--- src/rtl/spi_pkg.sv ---
// rtl/spi_pkg.sv - shared SPI constants and receiver state type
package spi_pkg;

    // Word width shared with the 12-bit SPI master
    localparam int SPI_DATA_W      = 12;
    localparam int SPI_SYNC_STAGES = 2;

    typedef enum logic [1:0] {
        IDLE  = 2'd0,
        SHIFT = 2'd1,
        DONE  = 2'd2
    } spi_rx_state_t;

endpackage

--- src/rtl/spi_pin_sync.sv ---
// rtl/spi_pin_sync.sv - multi-flop pin synchronizer with edge pulses
module spi_pin_sync #(
    parameter int STAGES = 2
) (
    input  logic clk,
    input  logic rst_n,
    input  logic i_pin,
    output logic o_level,
    output logic o_rise,
    output logic o_fall
);

    logic [STAGES-1:0] r_sync;
    logic              r_dly;

    // Shift the asynchronous pin through the chain; r_dly holds the previous synced level
    always_ff @(posedge clk) begin
        if (!rst_n) begin
            r_sync <= '0;
            r_dly  <= 1'b0;
        end else begin
            r_sync <= {r_sync[STAGES-2:0], i_pin};
            r_dly  <= r_sync[STAGES-1];
        end
    end

    // Edges are relative to a chain that resets low, so a pin already low is never a fall
    assign o_level = r_sync[STAGES-1];
    assign o_rise  = r_sync[STAGES-1] & ~r_dly;
    assign o_fall  = r_dly & ~r_sync[STAGES-1];

endmodule

--- src/rtl/spi_slave_rx.sv ---
// rtl/spi_slave_rx.sv - oversampling mode-0 SPI receiver with valid/ready output
module spi_slave_rx
    import spi_pkg::*;
#(
    parameter int DATA_W      = SPI_DATA_W,
    parameter int SYNC_STAGES = SPI_SYNC_STAGES
) (
    input  logic              clk,
    input  logic              rst_n,
    input  logic              cs,
    input  logic              sclk,
    input  logic              mosi,
    output logic [DATA_W-1:0] dout,
    output logic              dout_valid,
    input  logic              dout_ready,
    output logic              busy,
    output logic              frame_err,
    output logic              overrun
);

    localparam int CNT_W = $clog2(DATA_W);

    logic          w_cs_s;
    logic          w_cs_rise;
    logic          w_cs_fall;
    logic          w_sclk_s;
    logic          w_sclk_rise;
    logic          w_sclk_fall;
    logic          w_mosi_s;
    logic          w_mosi_rise;
    logic          w_mosi_fall;
    logic          w_unused;
    logic [DATA_W-1:0] w_word;
    logic          w_take_bit;
    logic          w_last_bit;

    spi_rx_state_t     r_state;
    logic [DATA_W-1:0] r_shift_reg;
    logic [CNT_W-1:0]  r_bit_cnt;
    logic [DATA_W-1:0] r_dout;
    logic              r_dout_valid;
    logic              r_frame_err;
    logic              r_overrun;

    spi_pin_sync #(.STAGES(SYNC_STAGES)) u_cs_sync (
        .clk     (clk),
        .rst_n   (rst_n),
        .i_pin   (cs),
        .o_level (w_cs_s),
        .o_rise  (w_cs_rise),
        .o_fall  (w_cs_fall)
    );

    spi_pin_sync #(.STAGES(SYNC_STAGES)) u_sclk_sync (
        .clk     (clk),
        .rst_n   (rst_n),
        .i_pin   (sclk),
        .o_level (w_sclk_s),
        .o_rise  (w_sclk_rise),
        .o_fall  (w_sclk_fall)
    );

    spi_pin_sync #(.STAGES(SYNC_STAGES)) u_mosi_sync (
        .clk     (clk),
        .rst_n   (rst_n),
        .i_pin   (mosi),
        .o_level (w_mosi_s),
        .o_rise  (w_mosi_rise),
        .o_fall  (w_mosi_fall)
    );

    // Only the synced data level matters; the other edge outputs are intentionally dropped
    assign w_unused = &{1'b0, w_sclk_s, w_sclk_fall, w_mosi_rise, w_mosi_fall};

    // mosi and sclk pass through identical chains, so mosi_s is aligned with sclk_rise
    assign w_word     = {r_shift_reg[DATA_W-2:0], w_mosi_s};
    assign w_take_bit = w_sclk_rise & ~w_cs_s & ~w_cs_rise;
    assign w_last_bit = (r_bit_cnt == CNT_W'(DATA_W - 1));

    // Frame FSM, deserializer and output holding register with one-cycle status pulses
    always_ff @(posedge clk) begin
        if (!rst_n) begin
            r_state      <= IDLE;
            r_shift_reg  <= '0;
            r_bit_cnt    <= '0;
            r_dout       <= '0;
            r_dout_valid <= 1'b0;
            r_frame_err  <= 1'b0;
            r_overrun    <= 1'b0;
        end else begin
            r_frame_err <= 1'b0;
            r_overrun   <= 1'b0;

            // Consumer handshake; a word completing this cycle overrides the clear below
            if (r_dout_valid && dout_ready) begin
                r_dout_valid <= 1'b0;
            end

            case (r_state)
                IDLE: begin
                    if (w_cs_fall) begin
                        r_bit_cnt   <= '0;
                        r_shift_reg <= '0;
                        r_state     <= SHIFT;
                    end
                end

                SHIFT: begin
                    // Chip select closing the frame wins over a coincident sclk edge
                    if (w_cs_rise) begin
                        r_frame_err <= 1'b1;
                        r_shift_reg <= '0;
                        r_bit_cnt   <= '0;
                        r_state     <= IDLE;
                    end else if (w_take_bit) begin
                        r_shift_reg <= w_word;
                        if (w_last_bit) begin
                            r_state <= DONE;
                            if (!r_dout_valid || dout_ready) begin
                                r_dout       <= w_word;
                                r_dout_valid <= 1'b1;
                            end else begin
                                r_overrun <= 1'b1;
                            end
                        end else begin
                            r_bit_cnt <= r_bit_cnt + CNT_W'(1);
                        end
                    end
                end

                DONE: begin
                    // Surplus sclk edges after a full word are silently ignored
                    if (w_cs_rise) begin
                        r_state <= IDLE;
                    end
                end

                default: begin
                    r_state <= IDLE;
                end
            endcase
        end
    end

    assign dout       = r_dout;
    assign dout_valid = r_dout_valid;
    assign frame_err  = r_frame_err;
    assign overrun    = r_overrun;
    assign busy       = (r_state != IDLE);

endmodule

--- config.mk ---
export PLATFORM = asap7
export DESIGN_NAME = spi_slave_rx
export DESIGN_NICKNAME = d
export VERILOG_FILES = /design/src/rtl/spi_pkg.sv /design/src/rtl/spi_pin_sync.sv /design/src/rtl/spi_slave_rx.sv
export SDC_FILE = /design/constraint.sdc
export NUM_CORES = 1
export LEC_CHECK = 0
export BUFFER_PORTS_ARGS = -buffer_cell BUFx3_ASAP7_75t_R
export CAP_MARGIN = 20
export CORE_ASPECT_RATIO = 0.75
export CORE_MARGIN = 1
export CORE_UTILIZATION = 60
export CORNER = TC
export CTS_BUF_LIST = BUFx8_ASAP7_75t_R
export DETAILED_ROUTE_END_ITERATION = 8
export PLACE_DENSITY = 0.87
export SLEW_MARGIN = 15
export SYNTH_ARGS = -nofsm -noshare
export SYNTH_HDL_FRONTEND = slang
export SYNTH_HIERARCHICAL = 1
export SYNTH_MINIMUM_KEEP_SIZE = 0
export SYNTH_SLANG_ARGS = --single-unit
--- constraint.sdc ---
# times in ps, capacitances in fF
create_clock -name clk -period 300 [get_ports clk]
set_input_delay 30 -clock clk [delete_from_list [all_inputs] [get_ports clk]]
set_output_delay 30 -clock clk [all_outputs]
set_load 10 [all_outputs]
# Word-level counts from Yosys, hierarchy flattened

Index checks and enable logic that the tools add are counted.

Register bits after elaboration: 40
Latch bits: 0
RAM bits: 0
Bits in read-only memories: 0
Word-level logic and storage cells: 69
Memories: 0

$add $sub $neg: 1
$mul: 0
Div/mod/pow operators: 0
Order comparisons: 0
Equality and inequality tests: 8
Shifts and indexed selects: 0
Mux-type cells: 23
Bitwise operators: 13
Reductions and logical operators: 12

Operator list:

| operator                                                               | number |
|---|---|
| 11-bit 2-to-1 mux                                                      | 3 |
| 11-bit one-hot mux with 2 select lines                                 | 1 |
| 4-bit 2-to-1 mux                                                       | 4 |
| 2-bit 2-to-1 mux                                                       | 5 |
| 3-bit != test (second input constant)                                  | 3 |
| 1-bit 2-to-1 mux                                                       | 8 |
| 1-bit inverter                                                         | 8 |
| 4-bit one-hot mux with 2 select lines                                  | 1 |
| 4-bit AND reduction                                                    | 2 |
| 2-bit one-hot mux with 3 select lines                                  | 1 |
| 1-bit AND                                                              | 5 |
| 5-bit AND reduction                                                    | 1 |
| 5-bit OR reduction                                                     | 1 |
| 4-bit by 1-bit adder with 4-bit output (second input constant)         | 1 |
| 4-bit equality test (second input constant)                            | 1 |
| 2-bit nonzero test                                                     | 2 |
| 3-bit AND reduction                                                    | 1 |
| 2-bit by 1-bit equality test with 1-bit output (second input constant) | 1 |
| 2-bit equality test (second input constant)                            | 1 |
| 2-bit logical NOT                                                      | 1 |
| 2-bit by 1-bit != test with 1-bit output (second input constant)       | 1 |
| 2-bit != test (second input constant)                                  | 1 |
| 2-bit AND reduction                                                    | 1 |
| 1-bit logical AND                                                      | 1 |
| 2 further kinds                                                        | 2 |

# Logic depth before layout (Yosys ltp)

Gate-level depths: netlist of run 1.

Word-level depth: 7
Depth in mapped cells: 8
Gate-level depth less buffers: 6

# Hierarchy

The synthesis of run 1 kept the hierarchy.

Modules (own cells, without submodules):

| module       | times used | cells each | area each (µm²) | seq. area each (µm²) |
|---|---|---|---|---|
| spi_slave_rx | 1          | 178        | 23.488          | 9.331 |
| spi_pin_sync | 3          | 10         | 1.560           | 0.875 |

# Least setup slack after synthesis of run 1

No wires, ideal clock.

Kind: reg-to-reg
Start: reg u_cs_sync.r_sync[1]
End: reg r_dout[5] (netlist: dout[5])
Setup time: 20.1 ps
Arrival time: 220.5 ps
Data required time: 279.9 ps
Path slack: 59.4 ps
Cell stages (with the launch flop): 8
Path buffers: 1
Path through: DFFHQNx1 -> INVx4 -> AND2x4 -> INVx2 -> AND4x2 -> BUFx3 -> AO21x1 -> OA211x2

Longest elaborated chain between the ends: 4
Elaborated cells on any way between the ends: 6
Those cells by class: bitwise: 5; reduce/logical: 1

Ends and longest elaborated chain:

| what                            | line                | source |
|---|---|---|
| start, declared                 | spi_pin_sync.sv:13  | `logic [STAGES-1:0] r_sync;` |
| start signal, assigned          | spi_pin_sync.sv:22  | `r_sync <= {r_sync[STAGES-2:0], i_pin};` |
| 1-bit AND *                     | spi_pin_sync.sv:29  | `assign o_rise = r_sync[STAGES-1] & ~r_dly;` |
| via w_cs_rise                   | spi_slave_rx.sv:24  | `logic w_cs_rise;` |
| 1-bit inverter (no line) *      | n/a                 |  |
| 1-bit AND                       | spi_slave_rx.sv:77  | `assign w_take_bit = w_sclk_rise & ~w_cs_s & ~w_cs_rise;` |
| 5-bit AND reduction (no line) * | n/a                 |  |
| end signal, assigned            | spi_slave_rx.sv:120 | `r_dout <= w_word;` |
| end, declared                   | spi_slave_rx.sv:40  | `logic [DATA_W-1:0] r_dout;` |

Mark *: on every way through the listed nets, which the timed path passes. The rest lies on a longest branch.
A chain may end at the register's enable or synchronous reset.

# Worst setup path after layout of run 1

Start: reg u_cs_sync.r_sync[1]
End: reg r_bit_cnt[2]

Longest elaborated chain between the ends: 5
Elaborated cells on any way between the ends: 12
Those cells by class: eq/ne: 3; mux: 2; bitwise: 6; reduce/logical: 1

Ends and longest elaborated chain:

| what                          | line                | source |
|---|---|---|
| 1-bit AND *                   | spi_pin_sync.sv:29  |  |
| via w_cs_rise                 | spi_slave_rx.sv:24  |  |
| 1-bit inverter (no line)      | n/a                 |  |
| 1-bit AND                     | spi_slave_rx.sv:77  |  |
| 3-bit != test (no line)       | n/a                 |  |
| 4-bit AND reduction (no line) | n/a                 |  |
| end signal, assigned          | spi_slave_rx.sv:126 | `r_bit_cnt <= r_bit_cnt + CNT_W'(1);` |
| end, declared                 | spi_slave_rx.sv:39  | `logic [CNT_W-1:0] r_bit_cnt;` |

Marks and branches as above.

==> results of run 1 <==
[stage by stage]
stage / utilization (%) / instances / setup WS [ps] / hold slack, ps
floorplan: - / 203 / 59.36 / 34.74
global placement: 66.37 / 255 / 38.24 / 52.47
detailed placement: 66.37 / 255 / 34.73 / 52.76
CTS: 68.85 / 263 / 38.47 / 0.3839
global route: 69.35 / 266 / 27.98 / 16.57
finish: 69.35 / 266 / 34.90 / 17.74
[cell type report]
cell class,count,area share [%]
Multi-Input combinational cell,113,41.11
Sequential cell,40,38.15
Inverter,38,5.961
Timing Repair Buffer,25,7.201
Clock buffer,5,2.861
Clock inverter,3,0.7153
Tap cell,42,4.006
[power by group through the flow]
stage | clock network, mW | logic [mW] | registers (mW)
CTS | 0.117 | 0.0157 | 0.161
finish | 0.116 | 0.0163 | 0.161
detailed placement | 0 | 0.0156 | 0.166
global placement | 0 | 0.0155 | 0.166
global route | 0.121 | 0.0171 | 0.160
floorplan | 0 | 0.0140 | 0.166
[worst min-delay path: cells and delay by family]
kind          cells  cell delay [ps]
simple gates      1               18
buf+inv           2               31
[what timing repair did]
| action | CTS | global route |
|---|---|---|
| endpoints found under the hold margin | 0 | 3 |
| setup endpoints to repair | 0 | 0 |
| hold buffers | 0 | 3 |
[layer usage]
| layer | up-vias | global-route usage [%] | wire [µm] |
|---|---|---|---|
| M1 | 726 | - | - |
| M5 | 0 | 1.979 | 9 |
| M3 | 83 | 12.75 | 183 |
| M4 | 12 | 2.346 | 31 |
| M2 | 898 | 16.76 | 178 |
| M7 | - | 0 | 0 |
| M6 | 0 | 0 | 0 |
[layout by cell type (no fill, tap or decap)]
cell type,instances
AO21x1,15
DFFHQNx1,40
AND2x2,12
AND5x2,2
NOR2x1,2
INVx2,2
OA211x2,9
AO31x2,1
AOI211x1,3
AND4x2,2
BUFx8,5
OR2x2,3
NAND2x1,3
OR5x1,2
BUFx6f,1
OA21x2,13
AO221x1,2
INVx3,3
AND3x1,10
AND5x1,1
AND4x1,11
AOI21x1,12
NAND2x2,2
INVx4,3
NOR2x2,1
NOR3x1,1
AND2x4,4
AND3x2,1
BUFx3,21
BUFx2,3
OA221x2,1
INVx1,33
[worst paths after layout]
| check | startpoint | end | slack (ps) | depth (start not counted) |
|---|---|---|---|---|
| worst max-delay path | u_cs_sync/r_sync[1]$_SDFF_PN0_ | r_bit_cnt[2]$_SDFFE_PN0P_ | 35 | 6 |
| worst min-delay path | cs | u_cs_sync/r_sync[0]$_SDFF_PN0_ | 18 | 3 |
| worst max register to register | u_cs_sync/r_sync[1]$_SDFF_PN0_ | r_bit_cnt[2]$_SDFFE_PN0P_ | 35 | 6 |
| worst min register to register | dout[9]$_SDFFE_PN0P_ | dout[9]$_SDFFE_PN0P_ | 59 | 1 |
==> results.py, run 1 <==
metrics = {
    "status": {
        "status": "complete, no violations",
    },
    "worst_setup_path": {
        "path_class": "flop to flop",
        "crit_required_ps": 336,
        "critPathMaxFanout": 15,
        "crit_path_start_kind": "flop",
        "cpPeakStageDelay_ps": 67,
        "path_delay_family": "simple AND/OR/NAND/NOR gates",
        "cp-end-kind": "flop",
        "cp_num_buf_inv": 2,
        "crit_chain": "INVx4, AND2x4, INVx2, AND3x1, AND4x1, AO221x1",
        "slowest_stage": "AND3x1",
        "critPathArrivalTime_ps": 301,
    },
    "clock_tree": {
        "cts_buffers": 5,
        "ctsResizeCount": 0,
        "ctsLongestPathBuffers": 2,
        "cts_tree": "done",
        "clock_latency_ps": 47,
        "cts_root_buf": "BUFx8",
        "cts_setup_buffers": 0,
        "cts.reportedPaths.clkPinSlew_ps": 16,
        "clock_sinks": 40,
        "cts.htree.levels": 2,
    },
    "power": {
        "vdd_ir_drop_max_mv": 3.575,
        "p_switching_mw": 0.06731,
        "cellInternalPower_mw": 0.2260,
        "p_leak_nw": 30.60,
        "combPwrFrac_pct": 5.6,
        "powerDensity_mw_per_mm2": 9593,
        "share_seq_of_total_power_pct": 54.7,
        "total_power_mw": 0.2933,
        "clkPwrFrac_pct": 39.7,
        "p_sw_share_pct": 22.95,
    },
    "timing": {
        "finalCriticalPeriod_ps": 265.1,
        "slew_headroom_pct": 64.97,
        "hold_violations": 0,
        "fmax_mhz": 3772,
        "skew_ps": 2.185,
        "setup_viol": 0,
        "rsz0062_at_grt": "no",
        "worst_slew_pin_slew_ps": 112.1,
        "finalCritPeriodShare_pct": 88.37,
        "slew_violations": 0,
        "fin_tns_setup_ps": 0,
    },
    "finish": {
        "insertedDiodeCount": 0,
        "largest_register_ffs": 12,
        "layout-drive-gt1-share_pct": 39.73,
        "regArea_um2": 11.66,
        "multi_input_area_um2": 12.57,
        "syn_to_final_growth_pct": 11.54,
        "final_nets": 229,
        "fin_area_um2": 30.57,
        "n_fill_cell": 222,
    },
    "floorplan": {
        "start_util_pct": 62.17,
        "dieHeight_um": 7.853,
        "num_rows": 21,
        "io_pins": 22,
        "core_area_um2": 44.09,
        "die_x_um": 9.804,
        "die-area_um2": 76.99,
    },
    "placed_design": {
        "io_buffers": 21,
        "gp_congestion": 0.4871,
        "placed_area_um2": 29.26,
        "dp_hpwl_um": 279.8,
    },
    "routing": {
        "wl_um": 403,
        "drc": 0,
        "vias": 1719,
        "first_pass_iters": 4,
        "wl_per_cell_um": 1.515,
        "drt_iter0_markers": 89,
        "vias_per_cell": 6.462,
        "ant_nets": 0,
    },
    "worst_hold_path": {
        "min_path_type": "input pin to flop",
    },
    "run": {
        "maxCapViolations": 0,
    },
    "global_route": {
        "grt_overflow": 0,
        "track_usage_pct": 6.915,
        "grt_max_degree": 40,
        "grt_pass1_wl_um": 685,
        "grt_pass1_vias": 1569,
    },
    "synthesis": {
        "ys_warn_count": 35,
        "netlist_instances": 203,
        "syn-cell-area_um2": 27.41,
        "avgSynthCellArea_um2": 0.1350,
        "syn_nets": 209,
    },
}
No activity file was read; power rests on OpenSTA's default activity.
==> run 2, diff against run 1 <==
--- a/config.mk
+++ b/config.mk
@@ -7,3 +7,3 @@
 export LEC_CHECK = 0
-export BUFFER_PORTS_ARGS = -buffer_cell BUFx3_ASAP7_75t_R
+export BUFFER_PORTS_ARGS = -buffer_cell BUFx2_ASAP7_75t_R
 export CAP_MARGIN = 20
--- a/constraint.sdc
+++ b/constraint.sdc
@@ -4,2 +4,2 @@
 set_output_delay 30 -clock clk [all_outputs]
-set_load 10 [all_outputs]
+set_load 0.5 [all_outputs]
==> run 2 against run 1 <==
Compared with the run above: fmax is 1.6% higher; combinational power fell by 6%; critical path depth unchanged; design area shrank 0.81%; final cell count unchanged.
==> results.py, run 2 (same netlist as run 1, synthesis figures left out) <==
metrics = {
    "worst_setup_path": {
        "critPathArrivalTime_ps": 297,
        "r2r_start": "u_cs_sync/r_sync[1]$_SDFF_PN0_",
        "r2r.worst_path.cells": 6,
        "cpPeakStageDelay_ps": 65,
        "worstReg2RegEnd": "r_bit_cnt[2]$_SDFFE_PN0P_",
        "path_class": "flop to flop",
        "crit_chain": "INVx4, AND2x4, INVx2, AND3x1, AND4x1, AO221x1",
        "cp-end-kind": "flop",
        "crit_required_ps": 336,
        "crit_path_start_kind": "flop",
        "slowest_stage": "AND3x1",
        "reg2reg_setup_slack_ps": 39,
        "critPathMaxFanout": 15,
    },
    "placed_design": {
        "post-place-ws_ps": 34.74,
        "gp_congestion": 0.4928,
        "placed_area_um2": 28.96,
        "dp_hpwl_um": 273.1,
        "io_buffers": 21,
        "dpl.cell_count": 255,
    },
    "global_route": {
        "track_usage_pct": 7.188,
        "grt_pass1_vias": 1581,
        "use_m3_pct": 12.49,
        "grt_pass1_wl_um": 696,
        "use_m4_pct": 3.180,
        "grt_max_degree": 40,
        "grt_overflow": 0,
        "grt-busiest-layer": "M2",
        "use_m2_pct": 17.13,
    },
    "floorplan": {
        "start_util_pct": 62.17,
        "die_x_um": 9.804,
        "die-area_um2": 76.99,
        "dieHeight_um": 7.853,
        "num_rows": 21,
        "core_area_um2": 44.09,
        "io_pins": 22,
    },
    "worst_hold_path": {
        "worstHoldPathCells": 3,
        "min_path_type": "input pin to flop",
        "worstHoldStart": "sclk",
        "holdPathEnd": "u_sclk_sync/r_sync[0]$_SDFF_PN0_",
    },
    "power": {
        "powerDensity_mw_per_mm2": 9825,
        "vdd_ir_drop_max_mv": 3.336,
        "p_leak_nw": 29.47,
    },
    "timing": {
        "fin_ws_ps": 39.06,
        "hold_violations": 0,
        "fin_tns_setup_ps": 0,
        "slew_violations": 0,
        "finalCriticalPeriod_ps": 260.9,
        "skew_ps": 2.699,
        "setup_viol": 0,
        "rsz0062_at_grt": "no",
        "finalCritPeriodShare_pct": 86.98,
        "worst_slew_pin_slew_ps": 134.5,
        "fmax_mhz": 3832,
        "slew_headroom_pct": 57.98,
    },
    "run": {
        "maxCapViolations": 0,
    },
    "routing": {
        "ant_nets": 0,
        "wl_per_cell_um": 1.538,
        "dr_wl_m4_um": 41,
        "vias_per_cell": 6.470,
        "drt-m2-wl_um": 175,
        "drt_iter0_markers": 18,
        "first_pass_iters": 3,
        "vias": 1721,
        "drc": 0,
        "wl_m3_um": 179,
        "wl_um": 409,
    },
    "finish": {
        "fin_area_um2": 30.33,
        "largest_register_ffs": 12,
        "layout-drive-gt1-share_pct": 39.73,
        "final_common_cell": "DFFHQNx1",
        "syn_to_final_growth_pct": 10.64,
        "final_nets": 229,
        "n_fill_cell": 216,
        "layout_common_cells": "40 x DFFHQNx1, 33 x INVx1, 24 x BUFx2",
        "insertedDiodeCount": 0,
        "fin_cells": 266,
    },
    "clock_tree": {
        "cts_tree": "done",
        "cts.reportedPaths.clkPinSlew_ps": 17,
        "ctsLongestPathBuffers": 2,
        "clock_sinks": 40,
        "cts_setup_buffers": 0,
        "clock_latency_ps": 49,
        "cts.htree.levels": 2,
        "cts_buffers": 5,
        "cts_root_buf": "BUFx8",
        "ctsResizeCount": 0,
    },
    "status": {
        "status": "complete, no violations",
    },
}
run 2: per-stage QoR:
step | util, % | power, mW | hold slack, ps
after detailed placement | 65.67 | 0.1806 | 54.00
after global placement | 65.67 | 0.1804 | 53.89
after floorplan | - | 0.1793 | 34.74
final | 68.78 | 0.2980 | 17.46
after global routing | 68.78 | 0.3046 | 16.80
after CTS | 68.29 | 0.2988 | 0.2370
run 2: worst max-delay path, delay by kind of cell, from the launching register on:
kind / cells / cell delay [ps]
DFF: 1 / 61
AOI/OAI and AO/OA: 1 / 28
buffers and inverters: 2 / 26
and+or+nand+nor: 3 / 131
run 2: worst max-delay path by stage:
| stage | start | endpoint | slack [ps] |
|---|---|---|---|
| 2_1_floorplan | u_cs_sync/r_sync[1]$_SDFF_PN0_ | r_bit_cnt[0]$_SDFFE_PN0P_ | 60 |
| 4_1_cts | u_cs_sync/r_sync[1]$_SDFF_PN0_ | r_bit_cnt[2]$_SDFFE_PN0P_ | 38 |
| 3_3_place_gp | u_cs_sync/r_sync[1]$_SDFF_PN0_ | r_bit_cnt[2]$_SDFFE_PN0P_ | 38 |
| 6_report | u_cs_sync/r_sync[1]$_SDFF_PN0_ | r_bit_cnt[2]$_SDFFE_PN0P_ | 39 |
| 3_5_place_dp | u_cs_sync/r_sync[1]$_SDFF_PN0_ | r_bit_cnt[2]$_SDFFE_PN0P_ | 35 |
| 5_1_grt | u_cs_sync/r_sync[1]$_SDFF_PN0_ | r_bit_cnt[2]$_SDFFE_PN0P_ | 29 |
run 2: cell type report:
| cell class | count | area (µm²) | share of cell area [%] |
|---|---|---|---|
| clock inverters | 3 | 0.2770 | 0.9135 |
| well taps | 42 | 1.225 | 4.038 |
| flip-flops and latches | 40 | 11.66 | 38.46 |
| inverters | 38 | 1.823 | 6.010 |
| multi-input cells | 113 | 12.57 | 41.44 |
| clock buffers | 5 | 0.8748 | 2.885 |
| repair buffers | 25 | 1.895 | 6.250 |
run 2: where the power goes:
group	leakage (nW)	total, mW	switching, mW	internal [mW]
Sequential	8.79	0.160	0.00109	0.159
Combinational	19.2	0.0154	0.0101	0.00531
Clock	1.53	0.122	0.0600	0.0623
run 2: repair_timing:
action,4_1_cts,5_1_grt
hold buffers,0,3
setup endpoints to repair,0,0
endpoints found under the hold margin,0,3
run 2: metal layers:
metal	up-vias	part of all wire, %
M6	0	0
M5	0	2.9
M4	12	10
M3	99	44
M7	-	0
M2	884	43
M1	726	-
==> run 3, diff against run 2 <==
CTS_CLUSTER_DIAMETER = 10   (was default)
clock period = 250 ps   (was 300 ps; I/O delays follow)
==> run 3 against run 2 <==
Compared with the run above: flip-flop and latch count is the same; sequential power grew 20%; fmax grew 8.0%; clock skew decreased by 0.13 ps; clock power up 20%; global-route usage increased by 0.25 points; critical path depth grew 1; hold slack lost 4.3 ps; design area rose by 5.3%; critical endpoint is now r_shift_reg[5]$_SDFFE_PN0P_; largest cell class unchanged; highest routed layer unchanged; core utilization is 3.6 points higher; combinational power increased by 48%; total power is 21% higher.
==> results.py, run 3 (same netlist as run 1, synthesis figures left out) <==
metrics = {
    "clock_tree": {
        "cts_root_buf": "BUFx8",
        "cts.reportedPaths.clkPinSlew_ps": 17,
        "cts_buffers": 5,
        "cts_setup_buffers": 0,
        "clock_sinks": 40,
        "ctsLongestPathBuffers": 2,
        "cts_tree": "done",
        "clock_latency_ps": 48,
        "cts.htree.levels": 2,
    },
    "worst_setup_path": {
        "slowest_stage": "DFFHQNx1",
        "critPathArrivalTime_ps": 278,
        "path_class": "flop to flop",
        "cp-end-kind": "flop",
        "critPathMaxFanout": 13,
        "cpPeakStageDelay_ps": 61,
        "r2r.worst_path.cells": 7,
        "cp-endpoint": "r_shift_reg[5]$_SDFFE_PN0P_",
        "reg2reg_setup_slack_ps": 8,
        "critPathLaunch": "u_cs_sync/r_sync[1]$_SDFF_PN0_",
        "crit_path_start_kind": "flop",
        "worstReg2RegEnd": "r_shift_reg[5]$_SDFFE_PN0P_",
        "r2r_start": "u_cs_sync/r_sync[1]$_SDFF_PN0_",
        "path_delay_family": "simple AND/OR/NAND/NOR gates",
        "crit_required_ps": 286,
        "cp.depth": 7,
        "crit_chain": "INVx4, AND2x4, INVx2, AND3x1, BUFx6f, AND4x1, OA21x2",
        "cp_num_buf_inv": 3,
    },
    "power": {
        "vdd_ir_drop_max_mv": 4.567,
        "powerDensity_mw_per_mm2": 11330,
        "p_leak_nw": 32.77,
    },
    "finish": {
        "insertedDiodeCount": 0,
        "largest_register_ffs": 12,
        "final_common_cell": "DFFHQNx1",
        "final_nets": 243,
        "layout_common_cells": "40 x DFFHQNx1, 33 x INVx1, 24 x BUFx2",
        "layout-drive-gt1-share_pct": 43.28,
        "syn_to_final_growth_pct": 16.49,
    },
    "timing": {
        "slew_violations": 0,
        "fin_tns_setup_ps": 0,
        "rsz0062_at_grt": "no",
        "skew_ps": 2.565,
        "fmax_mhz": 4139,
        "hold_violations": 0,
        "setup_viol": 0,
        "slew_headroom_pct": 73.31,
        "finalCritPeriodShare_pct": 96.64,
        "fin_ws_ps": 8.408,
        "worst_slew_pin_slew_ps": 85.41,
        "finalCriticalPeriod_ps": 241.6,
    },
    "routing": {
        "vias": 1835,
        "dr_wl_m4_um": 36,
        "wl_um": 453,
        "drt_iter0_markers": 31,
        "wl_per_cell_um": 1.618,
        "wl_m3_um": 211,
        "drt-m2-wl_um": 195,
        "drc": 0,
        "first_pass_iters": 2,
        "vias_per_cell": 6.554,
        "ant_nets": 0,
    },
    "floorplan": {
        "num_rows": 21,
        "dieHeight_um": 7.853,
        "die-area_um2": 76.99,
        "start_util_pct": 62.17,
        "die_x_um": 9.804,
        "core_area_um2": 44.09,
        "io_pins": 22,
    },
    "placed_design": {
        "gp_congestion": 0.5023,
        "dp_hpwl_um": 324.5,
        "io_buffers": 21,
        "post-place-ws_ps": 3.011,
    },
    "status": {
        "status": "complete, no violations",
    },
    "global_route": {
        "track_usage_pct": 7.434,
        "grt_pass1_vias": 1676,
        "grt_max_degree": 21,
        "grt_pass1_wl_um": 727,
        "grt_overflow": 0,
    },
    "run": {
        "maxCapViolations": 0,
    },
    "worst_hold_path": {
        "min_path_type": "input pin to flop",
    },
}
run 3: routing by layer:
layer,vias to the layer above,track usage (%),share of wire [%]
M1,758,-,-
M2,974,16.75,43
M3,90,14.76,47
M4,13,2.607,7.9
M5,0,2.154,2.2
M6,0,0,0
M7,-,0,0
run 3: where the power goes:
| part | total (mW) | switching (mW) | internal, mW |
|---|---|---|---|
| clock | 0.147 | 0.0719 | 0.0749 |
| combinational | 0.0228 | 0.0134 | 0.00939 |
| sequential | 0.192 | 0.00119 | 0.191 |
run 3: cell type report:
cell class | count | area, µm²
Clock buffer | 5 | 0.8748
Multi-Input combinational cell | 115 | 12.83
Fill cell | 227 | 12.16
Sequential cell | 40 | 11.66
Inverter | 38 | 1.823
Clock inverter | 3 | 0.2770
Tap cell | 42 | 1.225
Timing Repair Buffer | 37 | 3.237
run 3: through the flow:
| step | cells | power [mW] | instance area, µm² | util, % | hold WS [ps] |
|---|---|---|---|---|---|
| after floorplan | 203 | 0.2151 | 27.41 | - | 29.74 |
| after global placement | 266 | 0.2197 | 30.15 | 68.39 | 48.85 |
| after detailed placement | 266 | 0.2201 | 30.15 | 68.39 | 49.09 |
| after CTS | 277 | 0.3614 | 31.52 | 71.49 | 13.05 |
| after global routing | 280 | 0.3679 | 31.93 | 72.42 | 11.93 |
| final | 280 | 0.3619 | 31.93 | 72.42 | 13.16 |
run 3: tightest hold or removal path, delay by kind of cell:
family / cells / cell delay [ps]
buf+inv: 2 / 32
simple gates: 1 / 18
run 3: worst min path at each step:
stage	from	to	slack [ps]	depth (start not counted)
floorplan	rst_n	u_cs_sync/r_dly$_SDFF_PN0_	30	1
global placement	cs	u_cs_sync/r_sync[0]$_SDFF_PN0_	49	2
detailed placement	cs	u_cs_sync/r_sync[0]$_SDFF_PN0_	49	2
CTS	sclk	u_sclk_sync/r_sync[0]$_SDFF_PN0_	13	3
global route	cs	u_cs_sync/r_sync[0]$_SDFF_PN0_	12	3
finish	cs	u_cs_sync/r_sync[0]$_SDFF_PN0_	13	3
run 3: repair_timing:
| item | in CTS | in global routing |
|---|---|---|
| setup endpoints to repair | 0 | 10 |
| gates resized for setup | 0 | 4 |
| hold buffers | 3 | 0 |
| hold endpoints to repair | 3 | 0 |
